===== src/rtl/h_write_ctrl_if.sv =====
// H buffer write-side bundle: coefficient input stream plus the H storage write port.
// Latency: none (wires only).
// Backpressure: in_ready is driven by the controller (slave) back to the stream source (master).
interface h_write_ctrl_if #(
    parameter int DATA_W = 16,
    parameter int ROWS   = 4,
    parameter int COLS   = 2
);
    localparam int ROW_W = $clog2(ROWS);
    localparam int COL_W = $clog2(COLS);

    logic              in_valid;
    logic [DATA_W-1:0] in_data;
    logic              in_ready;
    logic              wr_en;
    logic [ROW_W-1:0]  wr_row;
    logic [COL_W-1:0]  wr_col;
    logic [DATA_W-1:0] wr_data;

    // Stream source and H buffer observer side.
    modport master (
        output in_valid, in_data,
        input  in_ready, wr_en, wr_row, wr_col, wr_data
    );

    // Write controller side.
    modport slave (
        input  in_valid, in_data,
        output in_ready, wr_en, wr_row, wr_col, wr_data
    );
endinterface


===== src/rtl/h_write_ctrl.sv =====
// SOML H buffer write controller: column-fastest fill, load_h pulse, hold during read sweep.
// Latency: write strobe/address/data 1 cycle after handshake; load_h in the cycle of the last write.
// Backpressure: in_ready low in LOAD/HOLD (H_PINGPONG_EN: low only in LOAD or when next frame is parked).
module h_write_ctrl #(
    parameter int DATA_W   = 16,
    parameter int ROWS     = 4,
    parameter int COLS     = 2,
    parameter int READ_LEN = 128
) (
    input  logic         clk,
    input  logic         rst,
    h_write_ctrl_if.slave bus,
    input  logic         flush,
    output logic         load_h,
    output logic         busy,
    output logic [7:0]   frame_cnt
`ifdef H_PINGPONG_EN
    ,
    output logic         wr_bank,
    output logic         rd_bank
`endif
);
    localparam int ROW_W  = $clog2(ROWS);
    localparam int COL_W  = $clog2(COLS);
    localparam int IDX_W  = ROW_W + COL_W;
    localparam int HOLD_W = $clog2(READ_LEN);
    localparam logic [IDX_W-1:0]  LAST_IDX  = IDX_W'(ROWS * COLS - 1);
    localparam logic [HOLD_W-1:0] HOLD_LAST = HOLD_W'(READ_LEN - 1);
`ifdef H_PINGPONG_EN
    localparam bit PP = 1'b1;
`else
    localparam bit PP = 1'b0;
`endif

    typedef enum logic [1:0] {
        FILL = 2'd0,
        LOAD = 2'd1,
        HOLD = 2'd2
    } state_t;

    state_t            state_q, state_d;
    logic [IDX_W-1:0]  idx_q, idx_d;
    logic [HOLD_W-1:0] hold_q, hold_d;
    logic [7:0]        frame_q, frame_d;
    logic              pend_q, pend_d;   // next frame fully written, waiting for the sweep to end
    logic              wr_en_q, wr_en_d;
    logic [ROW_W-1:0]  wr_row_q, wr_row_d;
    logic [COL_W-1:0]  wr_col_q, wr_col_d;
    logic [DATA_W-1:0] wr_data_q, wr_data_d;

    logic in_rdy;
    logic take;
    logic last_word;
    logic flush_eff;
    logic enter_load;

    // Ready is a function of state only; held low while reset is asserted.
    always_comb begin
        in_rdy = 1'b0;
        if (state_q == FILL)
            in_rdy = 1'b1;
        else if (PP && state_q == HOLD && !pend_q)
            in_rdy = 1'b1;
        if (rst)
            in_rdy = 1'b0;
    end

    assign take      = bus.in_valid && in_rdy && !flush;
    assign last_word = take && (idx_q == LAST_IDX);
    // In single-bank mode flush only acts while filling; with ping-pong it also aborts the frame
    // being filled in the spare bank during HOLD. LOAD is always committed.
    assign flush_eff = flush && ((state_q == FILL) || (PP && state_q == HOLD));

    // Next-state, fill index, hold counter and registered write port.
    always_comb begin
        state_d    = state_q;
        idx_d      = idx_q;
        hold_d     = hold_q;
        frame_d    = frame_q;
        pend_d     = pend_q;
        wr_en_d    = take;
        wr_row_d   = wr_row_q;
        wr_col_d   = wr_col_q;
        wr_data_d  = wr_data_q;
        enter_load = 1'b0;

        if (take) begin
            wr_row_d  = idx_q[IDX_W-1:COL_W];
            wr_col_d  = idx_q[COL_W-1:0];
            wr_data_d = bus.in_data;
            idx_d     = last_word ? '0 : idx_q + IDX_W'(1);
        end

        if (flush_eff) begin
            idx_d  = '0;
            pend_d = 1'b0;
        end

        case (state_q)
            FILL: begin
                if (last_word)
                    state_d = LOAD;
            end
            LOAD: begin
                state_d = HOLD;
            end
            HOLD: begin
                if (hold_q == HOLD_LAST) begin
                    hold_d  = '0;
                    frame_d = frame_q + 8'd1;
                    state_d = (pend_q || last_word) ? LOAD : FILL;
                end else begin
                    hold_d = hold_q + HOLD_W'(1);
                    if (last_word)
                        pend_d = 1'b1;
                end
            end
            default: begin
                state_d = FILL;
            end
        endcase

        if (state_d == LOAD && state_q != LOAD) begin
            enter_load = 1'b1;
            pend_d     = 1'b0;
        end
    end

    // State and datapath registers, synchronous reset.
    always_ff @(posedge clk) begin
        if (rst) begin
            state_q   <= FILL;
            idx_q     <= '0;
            hold_q    <= '0;
            frame_q   <= '0;
            pend_q    <= 1'b0;
            wr_en_q   <= 1'b0;
            wr_row_q  <= '0;
            wr_col_q  <= '0;
            wr_data_q <= '0;
        end else begin
            state_q   <= state_d;
            idx_q     <= idx_d;
            hold_q    <= hold_d;
            frame_q   <= frame_d;
            pend_q    <= pend_d;
            wr_en_q   <= wr_en_d;
            wr_row_q  <= wr_row_d;
            wr_col_q  <= wr_col_d;
            wr_data_q <= wr_data_d;
        end
    end

`ifdef H_PINGPONG_EN
    logic fill_bank_q;   // bank currently being filled
    logic wr_bank_q;     // bank of the write presented on the write port
    logic rd_bank_q;

    // Bank tracking: the reader takes the just-filled bank, the filler moves to the other one.
    // wr_bank is registered with each write so the final word of a frame, which lands in the
    // LOAD cycle, still targets the bank that was filled.
    always_ff @(posedge clk) begin
        if (rst) begin
            fill_bank_q <= 1'b0;
            wr_bank_q   <= 1'b0;
            rd_bank_q   <= 1'b0;
        end else begin
            if (take)
                wr_bank_q <= fill_bank_q;
            if (enter_load) begin
                rd_bank_q   <= fill_bank_q;
                fill_bank_q <= ~fill_bank_q;
            end
        end
    end

    assign wr_bank = wr_bank_q;
    assign rd_bank = rd_bank_q;
`endif

    assign bus.in_ready = in_rdy;
    assign bus.wr_en    = wr_en_q;
    assign bus.wr_row   = wr_row_q;
    assign bus.wr_col   = wr_col_q;
    assign bus.wr_data  = wr_data_q;
    assign load_h       = (state_q == LOAD);
    assign busy         = (state_q == LOAD) || (state_q == HOLD);
    assign frame_cnt    = frame_q;

endmodule

===== src/flat_wrapper.sv =====
// flat-port wrapper written by rule: the top's interface ports become plain ports
module h_write_ctrl_flat 
#(
    parameter int DATA_W   = 16,
    parameter int ROWS     = 4,
    parameter int COLS     = 2,
    parameter int READ_LEN = 128
)
  (clk, rst, flush, load_h, busy, frame_cnt, bus_in_valid, bus_in_data, bus_in_ready, bus_wr_en, bus_wr_row, bus_wr_col, bus_wr_data);
  h_write_ctrl_if #(.DATA_W(DATA_W), .ROWS(ROWS), .COLS(COLS)) bus_i ();
  input  logic clk;
  input  logic rst;
  input  logic flush;
  output logic load_h;
  output logic busy;
  output logic [7:0] frame_cnt;
  input wire logic [$bits(bus_i.in_valid)-1:0] bus_in_valid;
  input wire logic [$bits(bus_i.in_data)-1:0] bus_in_data;
  output wire logic [$bits(bus_i.in_ready)-1:0] bus_in_ready;
  output wire logic [$bits(bus_i.wr_en)-1:0] bus_wr_en;
  output wire logic [$bits(bus_i.wr_row)-1:0] bus_wr_row;
  output wire logic [$bits(bus_i.wr_col)-1:0] bus_wr_col;
  output wire logic [$bits(bus_i.wr_data)-1:0] bus_wr_data;
  assign bus_i.in_valid = bus_in_valid;
  assign bus_i.in_data = bus_in_data;
  assign bus_in_ready = bus_i.in_ready;
  assign bus_wr_en = bus_i.wr_en;
  assign bus_wr_row = bus_i.wr_row;
  assign bus_wr_col = bus_i.wr_col;
  assign bus_wr_data = bus_i.wr_data;
  h_write_ctrl #(.DATA_W(DATA_W), .ROWS(ROWS), .COLS(COLS), .READ_LEN(READ_LEN)) u_core (.clk(clk), .rst(rst), .bus(bus_i), .flush(flush), .load_h(load_h), .busy(busy), .frame_cnt(frame_cnt));
endmodule

===== config.mk =====
export PLATFORM = ihp-sg13g2
export DESIGN_NAME = h_write_ctrl_flat
export DESIGN_NICKNAME = d
export VERILOG_FILES = /design/src/rtl/h_write_ctrl_if.sv /design/src/rtl/h_write_ctrl.sv /design/src/flat_wrapper.sv
export SDC_FILE = /design/constraint.sdc
export NUM_CORES = 1
export LEC_CHECK = 0
export ABC_AREA = 1
export BUFFER_PORTS_ARGS = -buffer_cell sg13g2_buf_4
export CORE_ASPECT_RATIO = 1.1
export CORE_MARGIN = 22
export CORE_UTILIZATION = 30
export CTS_CLUSTER_SIZE = 5
export DETAILED_ROUTE_END_ITERATION = 10
export GPL_TIMING_DRIVEN = 0
export PLACE_DENSITY = 0.52
export SYNTH_ARGS = -nofsm -noshare
export SYNTH_HDL_FRONTEND = slang
export SYNTH_SLANG_ARGS = --single-unit

===== constraint.sdc =====
create_clock -name clk -period 2.7 [get_ports clk]
set_input_delay 0.54 -clock clk [delete_from_list [all_inputs] [get_ports clk]]
set_output_delay 0.54 -clock clk [all_outputs]
set_load 0.05 [all_outputs]

# Word level (Yosys, flattened, before mapping)
# Index checks and enable logic that the tools add are counted.
# word_totals
regBits,41
latchBits,0
mem_bits_rw,0
rom_bits,0
input_bits,20
out_inout_bits,31
word_cells,42
n_memories,0
# op_classes
add_sub_neg,3
multipliers,0
n_div,0
n_lt_le_gt_ge,0
n_eq_ne,6
shifts,0
mux,12
bitwise_logic,0
reduce_logical,12
# ops
op,n
"8-bit by 1-bit adder with 8-bit output, second input constant",1
"7-bit by 1-bit adder with 7-bit output, second input constant",1
"7-bit equality test, second input constant",1
1-bit two-way mux,7
7-bit two-way mux,1
2-bit case mux with 3 select lines,1
1-bit logical AND,5
"2-bit by 1-bit equality test with 1-bit output, second input constant",2
2-bit two-way mux,2
2-bit OR reduction,2
"3-bit by 1-bit adder with 3-bit output, second input constant",1
"3-bit equality test, second input constant",1
3-bit two-way mux,1
"2-bit equality test, second input constant",1
2-bit zero test,1
1-bit logical OR,2
"2-bit by 1-bit inequality test with 1-bit output, second input constant",1
2-bit AND reduction,1
1-bit zero test,1

# Logic depth before layout (Yosys ltp)
# Gate-level depths: netlist (run 1).
# logic_depth
word_depth,13
depth_mapped,9
ltp_nobuf,9

# Worst setup path after synthesis (run 1)
# Ideal clock, no wire load.
# synth_timing
path_type,input to register
startpoint,input rst
endpoint,register u_core.wr_data_q[10] (netlist: u_core.bus.wr_data[10])
setup_ps,123
t_arrival_ps,1644
required_ps,2577
slack_ps,933
cell_stages,7
n_path_buf,3
cell_sequence,buf_4 > nor3_1 > nand2_2 > buf_4 > buf_4 > o21ai_1 > a21oi_1
# synth_between
elab_chain_cells,3
# synth_lines
element,line,source
"start, declared",flat_wrapper.sv:12,input logic rst;
1-bit two-way mux,h_write_ctrl.sv:64,if (rst)
via bus_in_ready,flat_wrapper.sv:19,output wire logic [$bits(bus_i.in_ready)-1:0] bus_in_ready;
1-bit logical AND (2 in a row),h_write_ctrl.sv:68,assign take = bus.in_valid && in_rdy && !flush;
"end signal, assigned",h_write_ctrl.sv:150,wr_data_q <= wr_data_d;
"end, declared",h_write_ctrl.sv:49,"logic [DATA_W-1:0] wr_data_q, wr_data_d;"
# The timed path passes the listed nets, and every way through them passes these cells.
# A chain may end at the register's enable or synchronous reset.

# Worst setup path after layout (run 1)
# layout_timing
startpoint,input rst
endpoint,output bus_in_ready
# layout_between
elab_chain_cells,1
# layout_lines
element,line
1-bit two-way mux,h_write_ctrl.sv:64
"end, declared",flat_wrapper.sv:19
# Every way passes these cells.

==> impl_metrics.tcl, run 1 <==
set metrics [dict create \
    status "completed" \
    synth_comb_area_leader "simple AND/OR/NAND/NOR gates" \
    antenna_found_initial 0 \
    crit_arrival_ns 0.96 \
    dr.pass1.iters 4 \
    muxShareOfSynthArea 0 \
    ir_drop_mv 2.147 \
    wirelength_microns 6472 \
    drc 0 \
    rsz0062_at_grt "no" \
    drv_fanout 0 \
    worstPathCellList "buf_4 > nor3_1 > buf_4" \
    overflow 0 \
    post-route-period-util 0.5539 \
    fin_cells 315 \
    synth_cells 202 \
    clk_pin_slew_ns 0.04 \
    wl_metal3_microns 3087 \
    maxCapViolations 0 \
    drt-wirelength-per-cell_microns 20.55 \
    cts.sink_count 41 \
    worstSetupPathType "input port to output port" \
    yosys.cell_count.top_type "dfrbpq_1" \
    ys_ff_latch 41 \
    clock_latency_ns 0.23 \
    power_density_nw_per_um2 263.2 \
    htreeDepth 3 \
    nets 330 \
    drt_iter0_drc 50 \
    crit_slowest_cell "buf_4" \
    initial_utilization 0.3067 \
    yosysWarnings 1 \
    dp_hpwl_microns 5261 \
    p_total_mw 1.216 \
    placed_cells 299 \
    crit_top_cell "buf_4" \
    synth-simple-area-share 0.1793 \
    cts_tree "done" \
    synth-xor-area-share 0 \
    io_pins 51 \
    die_h_microns 155.5 \
    grt_max_degree 9 \
    fmax_ghz 0.6686 \
    cts_buffer_depth 2 \
    post-cts-setup-buffer-count 0 \
    worstPathRequired_ns 2.16 \
    fillers 716 \
    ant_nets 0 \
    synth_flop_cell "dfrbpq_1" \
    ys_top_cells_by_count "dfrbpq_1, inv_1, a21oi_1, o21ai_1, nor3_1" \
    gp_congestion 0.5273 \
    fp.coreArea_sq_um 11050 \
    finalCriticalPeriod_ns 1.496 \
    grtUsageTotal 0.04225 \
    synth_top_area_share 0.5926 \
    chipWidth_microns 145.3 \
    setup_violations 0 \
    fin_skew_ns 0.004315 \
    maxSlewHeadroom 0.9243 \
    hold_violations 0 \
    yosysSeqAreaShare 0.5926 \
    fp-row-count 29 \
    syn_area_per_cell_sq_um 16.78 \
    cts-root-buf "buf_4" \
    slowest_delay_ns 0.19 \
    p_leak_nw 420.7 \
    cts_resized 0 \
    wl_metal4_microns 7 \
    areaGrowthSynthToFinish_pct 36.24 \
    synthTopCellsByArea "dfrbpq_1, a21oi_1, o21ai_1" \
    drive_gt1_frac 0.2413 \
    cts_hold_buf 0 \
    synth_compound_area_frac 0.1354 \
    nWellTaps 0 \
    place_area_sq_um 4449 \
    maxSlewViolCount 0 \
    setup_tns_ns 0 \
    metal2_length_microns 3377 \
    cts_buffers 9 \
    critPathMaxFanout 7 \
    yosys.area.top_type "dfrbpq_1" \
    cp-start-kind "input port" \
    end_kind "output port" \
    syn_area_sq_um 3389 \
    grt_pass1_wl_microns 10340 \
    vias 1500 \
    hold_class "register to register" \
    dieArea_sq_um 22600 \
    final_cell_area_sq_um 4618 \
    first_global_vias 1699 \
    worst_pin_slew_ns 0.1898 \
    synth.distinct_cells 26 \
    viasPerCell 4.762 \
    diodes 0 \
    portBuffers 49 \
]
[layout make-up]
cell class | count | area (sq um) | area share
plain buffers | 9 | 112.5 | 0.02436
inverters | 34 | 194.1 | 0.04204
clock inverters | 7 | 38.10 | 0.008251
repair buffers | 57 | 769.3 | 0.1666
flip-flops and latches | 41 | 2009 | 0.4350
multi-input cells | 117 | 1067 | 0.2310
clock buffers | 9 | 130.6 | 0.02829
tie cells | 41 | 297.6 | 0.06444
[power breakdown]
group	total, mW	switching (mW)	internal, mW
combinational	0.0942	0.0570	0.0372
clock	0.280	0.149	0.130
sequential	0.842	0.00451	0.837
total	1.22	0.210	1.00
[routing by layer]
| layer | global-route usage | up-vias | share of wire |
|---|---|---|---|
| Metal5 | 0 | - | 0 |
| Metal4 | 0 | 0 | 0.0011 |
| Metal3 | 0.06998 | 4 | 0.48 |
| Metal2 | 0.1032 | 629 | 0.52 |
| Metal1 | - | 867 | - |
[logic make-up (layout without fill, tap and decap cells)]
family / after synthesis / count (layout)
buf+inv: 43 / 116
flops: 41 / 41
other cells: 1 / 41
simple gates: 67 / 67
compound gates: 50 / 50
[per-stage QoR]
step / hold WS [ns] / setup WS [ns] / util
2_1_floorplan: 0.2539 / 0.9330 / -
3_3_place_gp: 0.2667 / 1.193 / 0.3974
3_5_place_dp: 0.2712 / 0.9745 / 0.4026
4_1_cts: 0.2850 / 1.184 / 0.4179
5_1_grt: 0.3046 / 1.144 / 0.4179
6_report: 0.2777 / 1.204 / 0.4179
[placed cells by master, fill, tap and decap left out]
cell      instances
inv_2             2
buf_1            11
nor3_1           16
nand2b_1          1
tiehi            41
inv_1            38
nand2_1          13
and2_1            1
nor2_2            1
and3_1            2
nor2_1           14
nor2b_2           1
buf_2             1
nand2_2           3
nand3b_1          1
buf_4            62
a21oi_1          29
buf_8             1
o21ai_1          20
nand2b_2          1
nor2b_1           7
a221oi_1          1
nor3_2            3
nand3_1           3
inv_4             1
dfrbpq_1         41
[flip-flops by register name (all words and copies together) (netlist names)]
signal,flops
u_core.bus.wr_data,16
u_core.frame_cnt,8
u_core.hold_q,7
u_core.idx_q,3
u_core.bus.wr_row,2
u_core.state_q,2
u_core.bus.wr_col,1
u_core.bus.wr_en,1
u_core.pend_q,1
[path summary, 6_finish.rpt]
check,from,to,slack [ns],cells past startpoint
setup / recovery,rst,bus_in_ready,1.20,3
hold / removal,u_core.pend_q,u_core.pend_q,0.28,2
setup reg to reg,u_core.state_q[1],u_core.bus.wr_data[12],1.39,8
hold reg to reg,u_core.pend_q,u_core.pend_q,0.28,2
[critical path: cells and delay by family]
kind | cells | cell delay, ns
and+or+nand+nor | 1 | 0.15
buffers and inverters | 2 | 0.27
(Power assumes the default switching activity.)
==> run 2: changes to the inputs <==
--- a/config.mk
+++ b/config.mk
@@ -5,7 +5,7 @@
 export SDC_FILE = /design/constraint.sdc
 export NUM_CORES = 1
 export LEC_CHECK = 0
-export ABC_AREA = 1
+export ABC_AREA = 0
 export BUFFER_PORTS_ARGS = -buffer_cell sg13g2_buf_4
 export CORE_ASPECT_RATIO = 1.1
 export CORE_MARGIN = 22
@@ -13,7 +13,7 @@
 export CTS_CLUSTER_SIZE = 5
 export DETAILED_ROUTE_END_ITERATION = 10
 export GPL_TIMING_DRIVEN = 0
-export PLACE_DENSITY = 0.52
+export PLACE_DENSITY = 0.54
 export SYNTH_ARGS = -nofsm -noshare
 export SYNTH_HDL_FRONTEND = slang
 export SYNTH_SLANG_ARGS = --single-unit
==> constraint.sdc (replaced) <==
create_clock -name clk -period 1.2 [get_ports clk]
set_input_delay 0.24 -clock clk [delete_from_list [all_inputs] [get_ports clk]]
set_output_delay 0.24 -clock clk [all_outputs]
set_load 0.05 [all_outputs]
==> impl_metrics.tcl, run 2 <==
set metrics [dict create \
    viasPerCell 5.041 \
    cts.sink_count 41 \
    fin_skew_ns 0.005253 \
    cts_hold_buf 0 \
    drive_gt1_frac 0.2420 \
    yosys.area.top_type "dfrbpq_1" \
    grt_max_degree 9 \
    vias 1583 \
    mostFrequentLayoutCells "buf_4, nand2_1, tiehi, dfrbpq_1, a21oi_1" \
    postLayoutSetupSlackWorst_ns 0.09907 \
    overflow 0 \
    r2r_start "u_core.hold_q[4]" \
    cp-start-kind "register" \
    crit_arrival_ns 1.21 \
    pwr-share-comb 0.061 \
    dieArea_sq_um 22870 \
    p_total_mw 2.668 \
    r2r_cells 6 \
    p_leak_nw 419.3 \
    swShare 0.1646 \
    crit_slowest_cell "dfrbpq_1" \
    yosysSeqAreaShare 0.5826 \
    syn_area_sq_um 3447 \
    first_global_vias 1770 \
    p_int_mw 2.229 \
    end_kind "register" \
    maxSlewViolCount 0 \
    maxCapViolations 0 \
    die_h_microns 156.4 \
    chipWidth_microns 146.2 \
    p_seq_frac 0.701 \
    worstPathCellList "and3_2 > nand4_1 > buf_2 > buf_2 > or3_1 > a21oi_1" \
    areaGrowthSynthToFinish_pct 37.79 \
    maxSlewHeadroom 0.9249 \
    synthTopCellsByArea "dfrbpq_1, nand2_1, a21oi_1" \
    switchingPower_uw 439.3 \
    r2r_end "u_core.frame_cnt[3]" \
    fp.coreArea_sq_um 11150 \
    ant_nets 0 \
    ir_drop_mv 7.009 \
    hold_class "input port to register" \
    antenna_found_initial 0 \
    post-route-period-util 0.9174 \
    critPathBufInv 2 \
    slowest_delay_ns 0.22 \
    yosys.cell_count.top_type "nand2_1" \
    cts-root-buf "buf_4" \
    worstHoldStart "bus_in_data[13]" \
    yosysWarnings 1 \
    portBuffers 50 \
    clock_latency_ns 0.23 \
    drc 0 \
    gp_congestion 0.5291 \
    status "completed" \
    hold_violations 0 \
    synth_flop_cell "dfrbpq_1" \
    synth_cells 195 \
    final_common_cell "buf_4" \
    worst_pin_slew_ns 0.1883 \
    dp_hpwl_microns 5549 \
    initial_utilization 0.3090 \
    place_ws_ns -0.2867 \
    io_pins 51 \
    worstSetupPathType "register to register" \
    fmax_ghz 0.9083 \
    synth.distinct_cells 29 \
    crit_top_cell "buf_2" \
    grtUsageTotal 0.04617 \
    wirelength_microns 7012 \
    final_cell_area_sq_um 4750 \
    setup_violations 0 \
    finalCriticalPeriod_ns 1.101 \
    hold_depth 3 \
    cts_buffers 9 \
    cp_top_family "simple AND/OR/NAND/NOR gates" \
    nets 329 \
    ys_top_cells_by_count "nand2_1, dfrbpq_1, a21oi_1, nor2_1, nand4_1" \
    critPathMaxFanout 8 \
    htreeDepth 3 \
    pwr-share-clk 0.238 \
    largest_reg_flops 16 \
    hold_slack_ns 0.1768 \
    worstPathRequired_ns 1.30 \
    cts_tree "done" \
    cts_buffer_depth 2 \
    drt_iter0_drc 57 \
    holdPathEnd "u_core.bus.wr_data[13]" \
    synth_top_area_share 0.5826 \
    drt-wirelength-per-cell_microns 22.33 \
    r2r_setup_slack_ns 0.1 \
    syn_area_per_cell_sq_um 17.68 \
    placed_cells 294 \
    drv_fanout 0 \
    place_area_sq_um 4529 \
    fin_cells 314 \
    clk_pin_slew_ns 0.05 \
    diodes 0 \
    power_density_nw_per_um2 561.7 \
    nWellTaps 0 \
    grt_pass1_wl_microns 11350 \
    ys_ff_latch 41 \
    rsz0062_at_grt "no" \
    fp-row-count 29 \
    dr.pass1.iters 4 \
]
## run 2: cell count changes after synthesis, sizes merged, moves of 4 or more
cell / delta
inv: -27
or3: +4
nand4: +8
nand2: +28
nor3: -16
nor2: -4
xnor2: +7
nor2b: -5
and2: +4
o21ai: -13
## run 2: what timing repair did
action / CTS / global route
endpoints found under the setup margin: 9 / 13
gates resized for setup: 4 / 3
pin swaps: 1 / 1
setup buffers: 1 / 3
cloned: 0 / 0
## run 2: worst reg2reg max path: cells and delay by family, from the launching register on
family	cells	stage delay, ns
compound gates	1	0.07
simple gates	3	0.45
buf+inv	2	0.23
flops	1	0.22
## run 2: area by class of cell
cell class                 instances  area, sq um
clock buffer                       9        130.6
buffer                             9        99.79
sequential                        41         2012
multi-input combinational        137         1294
inverter                           7        39.92
clock inverter                     7        38.10
fill                             716         6405
timing repair buffer              63        838.3
tie                               41        297.6
## run 2: power groups by stage
stage / Clock, mW / Sequential [mW] / Combinational (mW)
5_1_grt: 0.729 / 1.87 / 0.180
3_5_place_dp: 0 / 1.90 / 0.161
3_3_place_gp: 0 / 1.90 / 0.154
6_report: 0.634 / 1.87 / 0.162
2_1_floorplan: 0 / 1.92 / 0.0530
4_1_cts: 0.668 / 1.87 / 0.163
## run 2: worst max path at each step
| stage | depth (start not counted) | slack [ns] | start | end |
|---|---|---|---|---|
| 2_1_floorplan | 4 | 0.03 | u_core.frame_cnt[1] | u_core.frame_cnt[7] |
| 3_3_place_gp | 4 | 0.008 | u_core.frame_cnt[1] | u_core.frame_cnt[7] |
| 3_5_place_dp | 10 | -0.29 | bus_in_valid | u_core.bus.wr_data[14] |
| 4_1_cts | 9 | 0.01 | u_core.state_q[1] | u_core.bus.wr_data[14] |
| 5_1_grt | 9 | 0.01 | u_core.state_q[1] | u_core.bus.wr_data[11] |
| 6_report | 6 | 0.1 | u_core.hold_q[4] | u_core.frame_cnt[3] |
## run 2: cell families after synthesis
| group | Yosys count | synth area share |
|---|---|---|
| compound gates | 36 | 0.09684 |
| xor+xnor | 10 | 0.04211 |
| buf+inv | 16 | 0.04000 |
| flops | 41 | 0.5826 |
| mux | 1 | 0.005263 |
| other cells | 1 | 0.002105 |
| simple gates | 90 | 0.2311 |
## run 2: per-stage QoR
step                      TNS, ns  utilization
after floorplan                 0            -
after global placement          0       0.4001
after detailed placement   -2.561       0.4060
after CTS                       0       0.4224
after global routing            0       0.4258
final                           0       0.4258
## run 2: per-layer routing
| metal | vias to the layer above | GRT usage | wire, microns | share of wire |
|---|---|---|---|---|
| Metal1 | 877 | - | - | - |
| Metal2 | 692 | 0.1125 | 3566 | 0.51 |
| Metal3 | 14 | 0.07670 | 3365 | 0.48 |
| Metal4 | 0 | 0 | 81 | 0.012 |
| Metal5 | - | 0 | 0 | 0 |
